<file path="src/rtl/pipeline_stall_controller.sv">
// Freeze/bubble/flush control for the 5-stage pipeline registers, with
// saturating stall/flush/mem-wait statistics and sticky protocol/timeout flags.
module pipeline_stall_controller #(
    parameter int unsigned CNT_W       = 16,
    parameter int unsigned MEM_TIMEOUT = 1023
) (
    input  logic             clk,
    input  logic             rst_n,
    input  logic             hazard_detected,
    input  logic             branch_taken,
    input  logic             mem_busy,
    input  logic             cnt_clr,
    output logic             freeze_pc,
    output logic             freeze_if_id,
    output logic             bubble_id_ex,
    output logic             flush_if_id,
    output logic             freeze_back,
    output logic [CNT_W-1:0] stall_cnt,
    output logic [CNT_W-1:0] flush_cnt,
    output logic [CNT_W-1:0] memwait_cnt,
    output logic             mem_timeout,
    output logic             hazard_err
);

    localparam int unsigned TMR_W = $clog2(MEM_TIMEOUT + 1);

    typedef enum logic [1:0] {
        RUN        = 2'd0,
        LOAD_STALL = 2'd1,
        MEM_WAIT   = 2'd2
    } state_e;

    state_e             state_q, state_d;
    logic [TMR_W-1:0]   timer_q, timer_d;
    logic [CNT_W-1:0]   stall_cnt_q, stall_cnt_d;
    logic [CNT_W-1:0]   flush_cnt_q, flush_cnt_d;
    logic [CNT_W-1:0]   memwait_cnt_q, memwait_cnt_d;
    logic               mem_timeout_q, mem_timeout_d;
    logic               hazard_err_q, hazard_err_d;

    logic case_mem, case_br, case_hz;

    // Priority decode: mem_busy > branch_taken > hazard_detected
    assign case_mem = mem_busy;
    assign case_br  = !mem_busy && branch_taken;
    assign case_hz  = !mem_busy && !branch_taken && hazard_detected;

    // Mealy controls, forced low while reset is held
    always_comb begin
        freeze_pc    = rst_n && (case_mem || case_hz);
        freeze_if_id = rst_n && (case_mem || case_hz);
        bubble_id_ex = rst_n && (case_br || case_hz);
        flush_if_id  = rst_n && case_br;
        freeze_back  = rst_n && case_mem;
    end

    // Next-state for FSM, wait timer, counters and sticky flags
    always_comb begin
        state_d       = state_q;
        timer_d       = '0;
        stall_cnt_d   = stall_cnt_q;
        flush_cnt_d   = flush_cnt_q;
        memwait_cnt_d = memwait_cnt_q;
        mem_timeout_d = mem_timeout_q;
        hazard_err_d  = hazard_err_q;

        unique case (state_q)
            RUN: begin
                if (case_mem)     state_d = MEM_WAIT;
                else if (case_hz) state_d = LOAD_STALL;
            end
            LOAD_STALL: begin
                if (case_mem) begin
                    state_d = MEM_WAIT;
                end else if (case_hz) begin
                    state_d      = LOAD_STALL;
                    hazard_err_d = 1'b1;
                end else begin
                    state_d = RUN;
                end
            end
            MEM_WAIT: begin
                if (!mem_busy) state_d = RUN;
            end
            default: state_d = RUN;
        endcase

        if (mem_busy) begin
            if (timer_q == TMR_W'(MEM_TIMEOUT)) timer_d = timer_q;
            else                                timer_d = timer_q + TMR_W'(1);
        end
        if (timer_d == TMR_W'(MEM_TIMEOUT)) mem_timeout_d = 1'b1;

        if (cnt_clr) begin
            stall_cnt_d   = '0;
            flush_cnt_d   = '0;
            memwait_cnt_d = '0;
        end else begin
            if (case_hz  && stall_cnt_q   != '1) stall_cnt_d   = stall_cnt_q   + CNT_W'(1);
            if (case_br  && flush_cnt_q   != '1) flush_cnt_d   = flush_cnt_q   + CNT_W'(1);
            if (case_mem && memwait_cnt_q != '1) memwait_cnt_d = memwait_cnt_q + CNT_W'(1);
        end
    end

    always_ff @(posedge clk or negedge rst_n) begin
        if (!rst_n) begin
            state_q       <= RUN;
            timer_q       <= '0;
            stall_cnt_q   <= '0;
            flush_cnt_q   <= '0;
            memwait_cnt_q <= '0;
            mem_timeout_q <= 1'b0;
            hazard_err_q  <= 1'b0;
        end else begin
            state_q       <= state_d;
            timer_q       <= timer_d;
            stall_cnt_q   <= stall_cnt_d;
            flush_cnt_q   <= flush_cnt_d;
            memwait_cnt_q <= memwait_cnt_d;
            mem_timeout_q <= mem_timeout_d;
            hazard_err_q  <= hazard_err_d;
        end
    end

    assign stall_cnt   = stall_cnt_q;
    assign flush_cnt   = flush_cnt_q;
    assign memwait_cnt = memwait_cnt_q;
    assign mem_timeout = mem_timeout_q;
    assign hazard_err  = hazard_err_q;

endmodule

</file>
<file path="config.mk">
export PLATFORM = asap7
export DESIGN_NAME = pipeline_stall_controller
export DESIGN_NICKNAME = d
export VERILOG_FILES = /design/src/rtl/pipeline_stall_controller.sv
export SDC_FILE = /design/constraint.sdc
export NUM_CORES = 1
export LEC_CHECK = 0
export ABC_AREA = 1
export BUFFER_PORTS_ARGS = -buffer_cell BUFx2_ASAP7_75t_R
export CAP_MARGIN = 10
export CORE_UTILIZATION = 40
export CORNER = WC
export DETAILED_ROUTE_END_ITERATION = 10
export PLACE_DENSITY = 0.67
export SYNTH_ARGS = -nofsm -noshare
export SYNTH_HDL_FRONTEND = slang
export SYNTH_SLANG_ARGS = --single-unit
</file>
<file path="constraint.sdc">
# times in ps, capacitances in fF
create_clock -name clk -period 580 [get_ports clk]
set_input_delay 29 -clock clk [delete_from_list [all_inputs] [get_ports clk]]
set_output_delay 29 -clock clk [all_outputs]
set_load 1 [all_outputs]
</file>
# Word-level counts from Yosys, hierarchy flattened
# Cells that the tools add are included.
[classes] n_addsub=4 eq_ne=9 n_mux=14 bitwise=1 n_reduce_logical=20
[op_table] cell="16-bit 2-to-1 mux" count=6
[op_table] cell="16-bit by 1-bit adder with 16-bit output, second input constant" count=3
[op_table] cell="16-bit != test, second input constant" count=3
[op_table] cell="10-bit equality test, second input constant" count=2
[op_table] cell="10-bit 2-to-1 mux" count=2
[op_table] cell="10-bit by 1-bit adder with 10-bit output, second input constant" count=1
[op_table] cell="1-bit logical AND" count=10
[op_table] cell="2-bit 2-to-1 mux" count=4
[op_table] cell="2-bit case mux with 3 select lines" count=1
[op_table] cell="2-bit nonzero test" count=3
[op_table] cell="3-bit != test, second input constant" count=1
[op_table] cell="3-bit AND reduction" count=1
[op_table] cell="2-bit by 1-bit equality test with 1-bit output, second input constant" count=1
[op_table] cell="2-bit equality test, second input constant" count=1
[op_table] cell="1-bit logical NOT" count=2
[op_table] cell="2-bit logical NOT" count=1
[op_table] cell="1-bit logical OR" count=2
[op_table] cell="2-bit != test, second input constant" count=1
[op_table] cell="2-bit AND reduction" count=1
[op_table] cell="1-bit 2-to-1 mux" count=1
[op_table] cell="1-bit NOT" count=1
[word_totals] ff_bits=62 out_inout_bits=55

# Depth between registers and ports, before layout
# Gate-level depths: netlist (run 1).
[depth] depth_word=6 ltp_mapped=10

# Worst setup path after synthesis (run 1)
# OpenSTA, ideal clock, no wires.
[synth_path] path_kind="register to register" start="register flush_cnt_q[0] (netlist: flush_cnt[0])" end="register flush_cnt_q[13] (netlist: flush_cnt[13])" arrival_time_ps=430.0 required_ps=541.6 setup_slack_ps=111.6 stages_incl_launch_ff=9 path_buffers=0 period_less_slack_ps=468.4 path_cell_list="DFFASRHQNx1 NOR2x2 NAND2x2 NOR3x2 NAND3x2 OAI21x1 INVx4 NAND2x2 OAI21x1"
[synth_via] elab_chain_len=3 word_cells_on_any_way=6 classes_between="1 x add/sub; 1 x eq/ne; 2 x mux; 2 x reduce/logical"
[synth_rtl] item="from (decl)" line="36" source="logic [CNT_W-1:0] flush_cnt_q, flush_cnt_d;"
[synth_rtl] item="from (signal assigned)" line="118" source="flush_cnt_q <= flush_cnt_d;"
[synth_rtl] item="16-bit by 1-bit adder with 16-bit output or 16-bit != test (tied branches)" line="100" source="if (case_br && flush_cnt_q != '1) flush_cnt_d = flush_cnt_q + CNT_W'(1);"
[synth_rtl] item="16-bit 2-to-1 mux or 1-bit logical AND (tied branches)" line="100"
[synth_rtl] item="16-bit 2-to-1 mux or 2-bit nonzero test (tied branches)"
# Parallel ways exist; a longest one is shown, timed or not. The select of a mux whose other input is x is not followed.
# A chain may end at the register's enable or synchronous reset.

# Worst setup path in the final report (run 1)
[layout_path] start="register stall_cnt_q[0] (netlist: stall_cnt[0])" end="register stall_cnt_q[4] (netlist: stall_cnt[4])"
[layout_via] elab_chain_len=3 word_cells_on_any_way=6 classes_between="1 x add/sub; 1 x eq/ne; 2 x mux; 2 x reduce/logical"
[layout_rtl] item="from (decl)" line="35" source="logic [CNT_W-1:0] stall_cnt_q, stall_cnt_d;"
[layout_rtl] item="from (signal assigned)" line="117" source="stall_cnt_q <= stall_cnt_d;"
[layout_rtl] item="16-bit by 1-bit adder with 16-bit output or 16-bit != test (tied branches)" line="99" source="if (case_hz && stall_cnt_q != '1) stall_cnt_d = stall_cnt_q + CNT_W'(1);"
[layout_rtl] item="16-bit 2-to-1 mux or 1-bit logical AND (tied branches)" line="99"
[layout_rtl] item="16-bit 2-to-1 mux or 2-bit nonzero test (tied branches)"
# Parallel ways exist; a longest one is shown, timed or not. The select of a mux whose other input is x is not followed.

==> impl_metrics.csv, run 1 <==
group,metric,value,unit
run_status,status,"complete, no violations",
layout,nFillCells,764,
clock_tree,clk-insertion-delay-late,91,ps
clock_tree,root_buffer,"BUFx4",
place,dp_cells,636,
power_and_ir_drop,power,182,uW
layout,layout-drive-gt1-share,0.314,
floorplanning,num_rows,45,
synth,syn_area,60.7,um^2
floorplanning,initial_core_util,0.407,
sta,fin_tns_setup,0,ps
sta,clock_skew,5.93,ps
worst_setup_path,start_kind,"register",
clock_tree,clock-sinks,62,
sta,slew-limit-headroom,0.461,
worst_setup_path,critical_path.max_fanout,13,
drt,drc,0,
place,gp_congestion,0.519,
synth,yosys_warnings,1,
global_route,grt_pass1_wl,1840,um
global_route,grt_pass1_vias,3837,
clock_tree,post_cts_resized,0,
sta,finalHoldViolCount,0,
sta,drv_slew,0,
clock_tree,clkTransAtPathRegs,33,ps
floorplanning,core_area,149,um^2
global_route,track_usage,0.0689,
layout,nNetsFinal,567,
drt,wl_m4,110,um
synth,synth_top_area_frac,0.387,
sta,worstMarginPinSlew,172,ps
place,dp_hpwl,830,um
drt,dr.first_iter.drc_count,81,
synth,netlist_instances,429,
drt,wl_per_cell,1.70,um
place,port_buffers,60,
floorplanning,pin_count,61,
layout,num_antenna_cells,0,
global_route,grt_max_degree,54,
synth,synth_top_cell_by_area,"DFFASRHQNx1",
global_route,grt_overflow_total,0,
worst_setup_path,end_kind,"register",
drt,wl_m3,527,um
worst_setup_path,cp_top_family,"simple AND/OR/NAND/NOR gates",
drt,wirelength,1120,um
floorplanning,dieArea,205,um^2
sta,fmax,2000,MHz
sta,timing.final.crit_period,500,ps
drt,dr.pass1.iters,3,
layout,syn2layout_area_growth,18.8,%
sta,period_share,0.862,
floorplanning,die_y,14.3,um
synth,ys_seq_area_frac,0.388,
worst_setup_path,path_buf_inv,1,
drt,vias_per_cell,6.18,
worst_setup_path,cp.required,637,ps
worst_setup_path,cp_slowest_cell,"DFFASRHQNx1",
worst_hold_path,hp-class,"in2reg",
clock_tree,htreeDepth,3,
power_and_ir_drop,ir_drop,847,uV
layout,stdcell_count,656,
drt,dr_total_vias,4053,
synth,synthTopCellsByArea,"DFFASRHQNx1 (39%), XOR2x2 (7.9%), NAND2x1 (6.6%)",
power_and_ir_drop,power_density,2530,nW/um^2
sta,rsz0062_at_grt,"no",
worst_setup_path,path_class,"reg2reg",
worst_setup_path,crit_path_max_incr_delay,128,ps
run,maxCapViolations,0,
clock_tree,cts_max_path_buffers,2,
drt,postRouteAntennaNets,0,
sta,setup_viol,0,
sta,worst_hold_slack,9.63,ps
clock_tree,cts_made_buffers,9,
synth,synth.avg_cell_area,0.141,um^2
synth,yosysUniqueCellTypes,29,
power_and_ir_drop,p_leak,0.754,uW
worst_setup_path,worst-endpoint-arrival,557,ps
clock_tree,cts_tree,"done",
drt,wl_m2,448,um
floorplanning,die_w,14.3,um
synth,synth-seq-cells,62,
worst_setup_path,path_cells,"NOR2x1 -> NAND2x2 -> NOR3x2 -> NAND3x1 -> OAI21x1 -> BUFx2 -> NAND2x1 -> AOI21x1",
-- kinds of logic (layout without fill, tap and decap cells) --
logic type	Yosys count	in the layout	share of synthesized area
AO/OA/AOI/OAI	87	87	0.164
AND/OR/NAND/NOR	157	157	0.285
flip-flops	62	62	0.388
buffers and inverters	90	166	0.0788
other	1	62	0.000721
XOR/XNOR	32	32	0.0846
-- routing by layer --
metal / up-vias / track usage / share of wire
M7: - / 0 / 0
M2: 2280 / 0.164 / 0.40
M1: 1537 / - / -
M4: 38 / 0.0245 / 0.099
M5: 0 / 0.0217 / 0.026
M6: 0 / 0 / 0
M3: 198 / 0.128 / 0.47
-- placed cells by master (no fill, tap or decap), drive strengths merged --
cell type	n
OR2	1
NAND2	51
AO21	8
XNOR2	2
INV	80
OAI21	33
AO31	1
AND3	16
XOR2	30
DFFASRHQN	62
AND4	1
NAND3	28
AND2	15
OA21	12
OR3	3
TIEHI	62
NOR3	3
NOR2	39
AO22	1
AOI211	1
AOI21	31
BUF	86
-- cell usage after synthesis --
cell type    count
INVx1           64
DFFASRHQNx1     62
NAND2x1         46
NOR2x1          36
OAI21x1         33
AOI21x1         31
XOR2x2          30
NAND3x1         25
AND3x1          16
AND2x2          15
OA21x2          12
BUFx2           11
INVx2           10
AO21x1           8
NAND2x2          5
BUFx6f           3
NAND3x2          3
NOR2x2           3
NOR3x2           3
OR3x1            3
XNOR2x2          2
AND4x1           1
AO22x1           1
AO31x2           1
AOI211x1         1
INVx3            1
INVx4            1
OR2x2            1
TIEHIx1          1
-- where the power goes --
group	switching, uW	internal [uW]
Clock	39.0	40.0
Sequential	5.76	63.6
Combinational	19.5	13.5
Total	64.3	117
-- sequential cells by signal, indices dropped and copies added (netlist names) --
signal / cells
timer_q: 10
memwait_cnt: 16
flush_cnt: 16
stall_cnt: 16
hazard_err: 1
mem_timeout: 1
state_q: 2
-- worst min-delay path, cell delays in order --
cell	delay, ps
BUFx2	24
INVx3	37
OAI21x1	19
NOR2x1	15
-- area by class of cell --
cell class | instances | area (um^2) | area share
multi-input cells | 276 | 32.3 | 0.449
flip-flops and latches | 62 | 23.5 | 0.326
repair buffers | 74 | 5.50 | 0.0763
inverters | 76 | 3.57 | 0.0496
tie cells | 62 | 2.71 | 0.0376
well taps | 90 | 2.62 | 0.0364
clock buffers | 12 | 1.50 | 0.0208
clock inverters | 4 | 0.321 | 0.00445
-- metrics by stage --
stage / instance area [um^2] / worst slack [ps] / utilization
floorplan: 63.3 / 112 / -
global placement: 69.9 / 95.6 / 0.470
detailed placement: 69.9 / 82.2 / 0.470
CTS: 72.1 / 82.3 / 0.484
global route: 72.1 / 59.8 / 0.484
finish: 72.1 / 79.8 / 0.484
-- timing repair --
| action | 4_1_cts | 5_1_grt |
|---|---|---|
| setup buffers | 0 | 0 |
| hold endpoints to repair | 17 | 0 |
| hold buffers | 4 | 0 |
-- worst paths after layout --
| path | from | end | slack [ps] | cells after the start |
|---|---|---|---|---|
| min in group asynchronous | rst_n | stall_cnt[5] | 19 | 4 |
| min | cnt_clr | stall_cnt[3] | 10 | 4 |
| max in group asynchronous | rst_n | stall_cnt[7] | 475 | 4 |
| max | stall_cnt[0] | stall_cnt[4] | 80 | 8 |
| max reg2reg | stall_cnt[0] | stall_cnt[4] | 80 | 8 |
| min reg2reg | mem_timeout | mem_timeout | 82 | 1 |
No activity file was read; power rests on OpenSTA's default activity.
==> inputs of run 2 (changes only) <==
==> constraint.sdc (replaced) <==
# times in ps, capacitances in fF
create_clock -name clk -period 550 [get_ports clk]
set_input_delay 27.5 -clock clk [delete_from_list [all_inputs] [get_ports clk]]
set_output_delay 27.5 -clock clk [all_outputs]
set_load 1 [all_outputs]
==> run 2 against run 1 <==
Compared with the run above: utilization down 0.098 points; cell area shrank 0.20%; clock skew is 0.074 ps higher; register-to-register slack lost 19 ps; clock power rose by 1%; via count down 3.4%.
==> impl_metrics.csv, run 2 (synthesized netlist as in run 1, its figures left out) <==
group,metric,value,unit
sta,fmax,2040,MHz
power_and_ir_drop,clock_power_share,0.422,
clock_tree,root_buffer,"BUFx4",
worst_hold_path,hp-class,"in2async",
layout,nNetsFinal,566,
floorplanning,die_w,14.3,um
worst_setup_path,cp-startpoint,"flush_cnt[1]",
sta,worst_hold_slack,0.793,ps
place,gp_congestion,0.516,
run_status,status,"complete, no violations",
power_and_ir_drop,pwr-share-seq,0.381,
floorplanning,die_y,14.3,um
drt,postRouteAntennaNets,0,
worst_setup_path,cp_common_cell,"AOI21x1",
layout,num_antenna_cells,0,
clock_tree,cts_tree,"done",
layout,final_common_cell,"BUFx2",
worst_setup_path,path_class,"reg2reg",
sta,clock_skew,6.00,ps
clock_tree,cts_setup_buffers,0,
worst_setup_path,worst-endpoint-arrival,548,ps
power_and_ir_drop,power_density,2640,nW/um^2
worst_setup_path,cp_slowest_cell,"DFFASRHQNx1",
drt,wl_per_cell,1.66,um
sta,period_share,0.890,
drt,wirelength,1080,um
power_and_ir_drop,intPower,124,uW
sta,worstMarginPinSlew,217,ps
worst_setup_path,end_kind,"register",
clock_tree,clk-insertion-delay-late,91,ps
power_and_ir_drop,power_switching,64.6,uW
worst_setup_path,crit_path_max_incr_delay,118,ps
drt,vias_per_cell,5.99,
drt,wl_m2,442,um
worst_setup_path,regToRegStartpoint,"flush_cnt[1]",
global_route,grt_pass1_vias,3758,
global_route,track_usage,0.0684,
global_route,grt_overflow_total,0,
sta,finalHoldViolCount,0,
worst_setup_path,path_cells,"NOR2x2 -> NAND2x2 -> NOR3x2 -> NAND3x2 -> OAI21x1 -> BUFx2 -> AOI21x1 -> AOI21x1",
place,dpl-instance-area,69.9,um^2
run,maxCapViolations,0,
floorplanning,num_rows,45,
place,dp_slack,56.1,ps
global_route,grt_pass1_wl,1810,um
floorplanning,pin_count,61,
sta,rsz0062_at_grt,"no",
place,dp_cells,636,
power_and_ir_drop,ir_drop,815,uV
drt,wl_m3,512,um
floorplanning,dieArea,205,um^2
drt,dr_total_vias,3916,
sta,fin_tns_setup,0,ps
sta,setup_viol,0,
layout,stdcell_count,654,
sta,drv_slew,0,
sta,slew-limit-headroom,0.321,
clock_tree,cts_max_path_buffers,2,
clock_tree,cts_made_buffers,9,
floorplanning,core_area,149,um^2
drt,dr.pass1.iters,3,
layout,final_cell_mix,"BUFx2 (70), INVx1 (63), DFFASRHQNx1 (62), TIEHIx1 (62), NAND2x1 (46)",
worst_setup_path,cp.required,609,ps
place,dp_hpwl,806,um
layout,layout-drive-gt1-share,0.312,
floorplanning,initial_core_util,0.407,
sta,fin_ws,60.6,ps
worst_setup_path,critical_path.max_fanout,9,
clock_tree,clock-sinks,62,
layout,syn2layout_area_growth,18.6,%
place,port_buffers,60,
clock_tree,htreeDepth,3,
worst_setup_path,start_kind,"register",
global_route,grt_max_degree,42,
sta,timing.final.crit_period,489,ps
layout,stdcell_area,71.9,um^2
drt,dr.first_iter.drc_count,96,
drt,wl_m4,96,um
power_and_ir_drop,p_leak,0.751,uW
drt,drc,0,
power_and_ir_drop,swShare,0.341,
drt,routed.top_layer,"M5",
power_and_ir_drop,combPwrFrac,0.197,
clock_tree,clkTransAtPathRegs,33,ps
==> run 2: cell count changes in the layout (fill, tap and decap cells not counted), sizes merged <==
cell / previous run / this run
INV: 80 / 78
==> run 2: critical path, delay by kind of cell, from the launching register on <==
kind                   cells  cell delay, ps
AOI/OAI and AO/OA          3             126
buffers and inverters      1              81
DFF                        1             118
and+or+nand+nor            4             130
==> run 2: timing repair <==
item                                   in CTS  in global routing
setup endpoints to repair                   0                  0
hold buffers                                3                  0
endpoints found under the hold margin      49                  0
==> run 2: final timing paths <==
path	slack, ps	cells after the start	to
min in group clk	18	3	state_q[1]
max in group asynchronous	486	3	mem_timeout
worst min-delay path	0.8	3	stall_cnt[6]
worst max-delay path	61	8	flush_cnt[0]
worst min register to register	82	1	mem_timeout
worst max register to register	61	8	flush_cnt[0]
==> run 2: power groups by stage <==
stage,combinational (uW),clock (uW),sequential [uW]
detailed placement,37.1,0,74.0
global placement,36.8,0,73.9
CTS,37.7,82.0,72.2
finish,37.3,80.0,72.2
floorplan,26.4,0,74.5
global route,39.6,86.2,72.5
==> run 2: final cells by class <==
class	count	area [um^2]
timing repair buffer	73	5.44
tie	62	2.71
sequential	62	23.5
inverter	76	3.57
multi-input combinational	276	32.3
clock buffer	13	1.57
clock inverter	2	0.160
fill	779	77.0
tap	90	2.62
==> run 2: per-layer routing <==
layer / GRT usage / vias up
M1: - / 1534
M2: 0.160 / 2163
M3: 0.127 / 181
M4: 0.0241 / 38
M5: 0.0251 / 0
M6: 0 / 0
M7: 0 / -
==> run 2: stage by stage <==
step	util	power, uW
detailed placement	0.469	111
CTS	0.483	192
finish	0.483	190
floorplan	-	101
global placement	0.469	111
global route	0.483	198
==> inputs of run 3 (changes only) <==
--- a/config.mk
+++ b/config.mk
@@ -6,12 +6,14 @@
 export NUM_CORES = 1
 export LEC_CHECK = 0
 export ABC_AREA = 1
-export BUFFER_PORTS_ARGS = -buffer_cell BUFx2_ASAP7_75t_R
 export CAP_MARGIN = 10
+export CELL_PAD_IN_SITES_DETAIL_PLACEMENT = 1
+export CELL_PAD_IN_SITES_GLOBAL_PLACEMENT = 2
 export CORE_UTILIZATION = 40
 export CORNER = WC
 export DETAILED_ROUTE_END_ITERATION = 10
-export PLACE_DENSITY = 0.67
+export DONT_BUFFER_PORTS = 1
+export PLACE_DENSITY = 0.85
 export SYNTH_ARGS = -nofsm -noshare
 export SYNTH_HDL_FRONTEND = slang
 export SYNTH_SLANG_ARGS = --single-unit
==> run 3 against run 2 <==
Compared with the run above: combinational power decreased by 5.4%; critical path depth unchanged; worst setup slack got worse by 11 ps.
==> impl_metrics.csv, run 3 (synthesized netlist as in run 1, its figures left out) <==
group,metric,value,unit
worst_setup_path,cp-startpoint,"memwait_cnt[1]",
sta,finalHoldViolCount,0,
run,maxCapViolations,0,
place,gp_congestion,0.516,
global_route,grt_overflow_total,0,
clock_tree,cts_tree,"done",
place,dp_hpwl,845,um
layout,nFillCells,981,
power_and_ir_drop,ir_drop,1030,uV
clock_tree,clk-insertion-delay-late,93,ps
worst_setup_path,path_buf_inv,1,
worst_hold_path,hp-class,"in2reg",
drt,vias_per_cell,6.25,
sta,slew-limit-headroom,0.302,
layout,num_antenna_cells,0,
drt,dr.first_iter.drc_count,41,
drt,dr_total_vias,3755,
floorplanning,dieArea,205,um^2
clock_tree,clock-sinks,62,
layout,nNetsFinal,512,
floorplanning,die_y,14.3,um
worst_setup_path,start_kind,"register",
clock_tree,clkTransAtPathRegs,33,ps
floorplanning,pin_count,61,
worst_setup_path,worstSetupEndpoint,"memwait_cnt[4]",
clock_tree,htreeDepth,3,
clock_tree,cts_setup_buffers,0,
worst_setup_path,end_kind,"register",
worst_setup_path,cp_slowest_cell,"DFFASRHQNx1",
place,dpl-instance-area,65.5,um^2
drt,wirelength,1170,um
drt,drc,0,
clock_tree,root_buffer,"BUFx4",
power_and_ir_drop,intPower,123,uW
run_status,status,"complete, no violations",
power_and_ir_drop,power_switching,64.7,uW
worst_setup_path,regToRegStartpoint,"memwait_cnt[1]",
power_and_ir_drop,clock_power_share,0.436,
sta,drv_slew,0,
power_and_ir_drop,p_leak,0.649,uW
layout,stdcell_area,68.2,um^2
global_route,grt_pass1_vias,3632,
sta,fin_tns_setup,0,ps
layout,final_cell_mix,"INVx1 (63), DFFASRHQNx1 (62), TIEHIx1 (62)",
sta,fmax,2000,MHz
power_and_ir_drop,pwr-share-seq,0.377,
place,port_buffers,0,
sta,clock_skew,7.06,ps
global_route,track_usage,0.0721,
power_and_ir_drop,power_density,2760,nW/um^2
clock_tree,cts_max_path_buffers,2,
sta,worstMarginPinSlew,223,ps
worst_setup_path,cp.required,611,ps
floorplanning,initial_core_util,0.407,
layout,regArea,23.5,um^2
clock_tree,ctsHoldBuffers,9,
sta,rsz0062_at_grt,"no",
worst_setup_path,r2r_setup_slack,49,ps
sta,timing.final.crit_period,501,ps
worst_setup_path,worstRegToRegCells,8,
worst_setup_path,crit_path_max_incr_delay,121,ps
worst_setup_path,critical_path.max_fanout,14,
layout,final_common_cell,"INVx1",
global_route,grt_max_degree,63,
clock_tree,cts_made_buffers,9,
layout,layout-drive-gt1-share,0.241,
layout,syn2layout_area_growth,12.4,%
floorplanning,num_rows,45,
drt,wl_per_cell,1.95,um
drt,dr.pass1.iters,2,
worst_setup_path,worst-endpoint-arrival,562,ps
worst_setup_path,cp_top_family,"simple AND/OR/NAND/NOR gates",
sta,period_share,0.910,
floorplanning,die_w,14.3,um
global_route,grt_pass1_wl,1870,um
worst_setup_path,path_class,"reg2reg",
power_and_ir_drop,swShare,0.343,
drt,postRouteAntennaNets,0,
worst_setup_path,rr_endpoint,"memwait_cnt[4]",
worst_setup_path,crit_cells,8,
floorplanning,core_area,149,um^2
worst_setup_path,path_cells,"NOR2x2 -> NAND3x2 -> NOR3x2 -> NAND3x1 -> OAI21x1 -> BUFx6f -> AND2x2 -> AOI21x1",
power_and_ir_drop,combPwrFrac,0.187,
layout,multi_input_area,32.3,um^2
sta,setup_viol,0,
run 3: cell count changes in the layout (fill, tap and decap cells not counted):
| cell | previous run | this run |
|---|---|---|
| BUFx3 | 3 | 0 |
| INVx4 | 2 | 1 |
| INVx3 | 3 | 4 |
| BUFx2 | 70 | 18 |
| BUFx8 | 1 | 3 |
run 3: per-layer routing:
| layer | track usage | vias to the layer above | share of wire | wire length (um) |
|---|---|---|---|---|
| M4 | 0.0285 | 47 | 0.075 | 88 |
| M2 | 0.149 | 2142 | 0.38 | 447 |
| M5 | 0.0337 | 0 | 0.048 | 56 |
| M1 | - | 1427 | - | - |
| M6 | 0 | 0 | 0 | 0 |
| M7 | 0 | - | 0 | 0 |
| M3 | 0.142 | 139 | 0.49 | 576 |
run 3: through the flow:
step | total power [uW] | setup slack, ps | hold WS (ps) | instances | util
floorplan | 101 | 81.6 | -0.748 | 490 | -
global placement | 104 | 61.8 | 1.43 | 575 | 0.440
detailed placement | 104 | 49.4 | 1.78 | 575 | 0.440
CTS | 190 | 45.6 | 3.23 | 600 | 0.457
global route | 196 | 25.8 | 0.956 | 601 | 0.458
finish | 188 | 49.2 | 4.92 | 601 | 0.458
run 3: cell type report:
cell class / count / share of cell area
Timing Repair Buffer: 19 / 0.0244
Inverter: 76 / 0.0524
Sequential cell: 62 / 0.345
Tie cell: 62 / 0.0398
Clock buffer: 14 / 0.0242
Tap cell: 90 / 0.0385
Multi-Input combinational cell: 276 / 0.474
Clock inverter: 2 / 0.00214
run 3: how the worst min path moves through the flow:
stage | startpoint | depth (start not counted) | slack, ps | end
finish | cnt_clr | 3 | 5 | memwait_cnt[8]
detailed placement | rst_n | 0 | 2 | timer_q[3]
global route | cnt_clr | 3 | 1 | flush_cnt[11]
global placement | rst_n | 0 | 1 | mem_timeout
CTS | rst_n | 3 | 3 | flush_cnt[3]
floorplan | rst_n | 0 | -0.7 | flush_cnt[0]
run 3: power groups by stage:
stage	registers (uW)	clock network, uW	logic, uW
6_report	71.0	82.2	35.3
5_1_grt	71.3	87.5	37.5
4_1_cts	71.1	83.7	35.6
3_5_place_dp	72.9	0	31.2
3_3_place_gp	72.7	0	30.8
2_1_floorplan	74.5	0	26.4
run 3: tightest hold or removal path, stage by stage:
cell and delay (ps):
INVx3 52, OAI21x1 25, AOI21x1 13
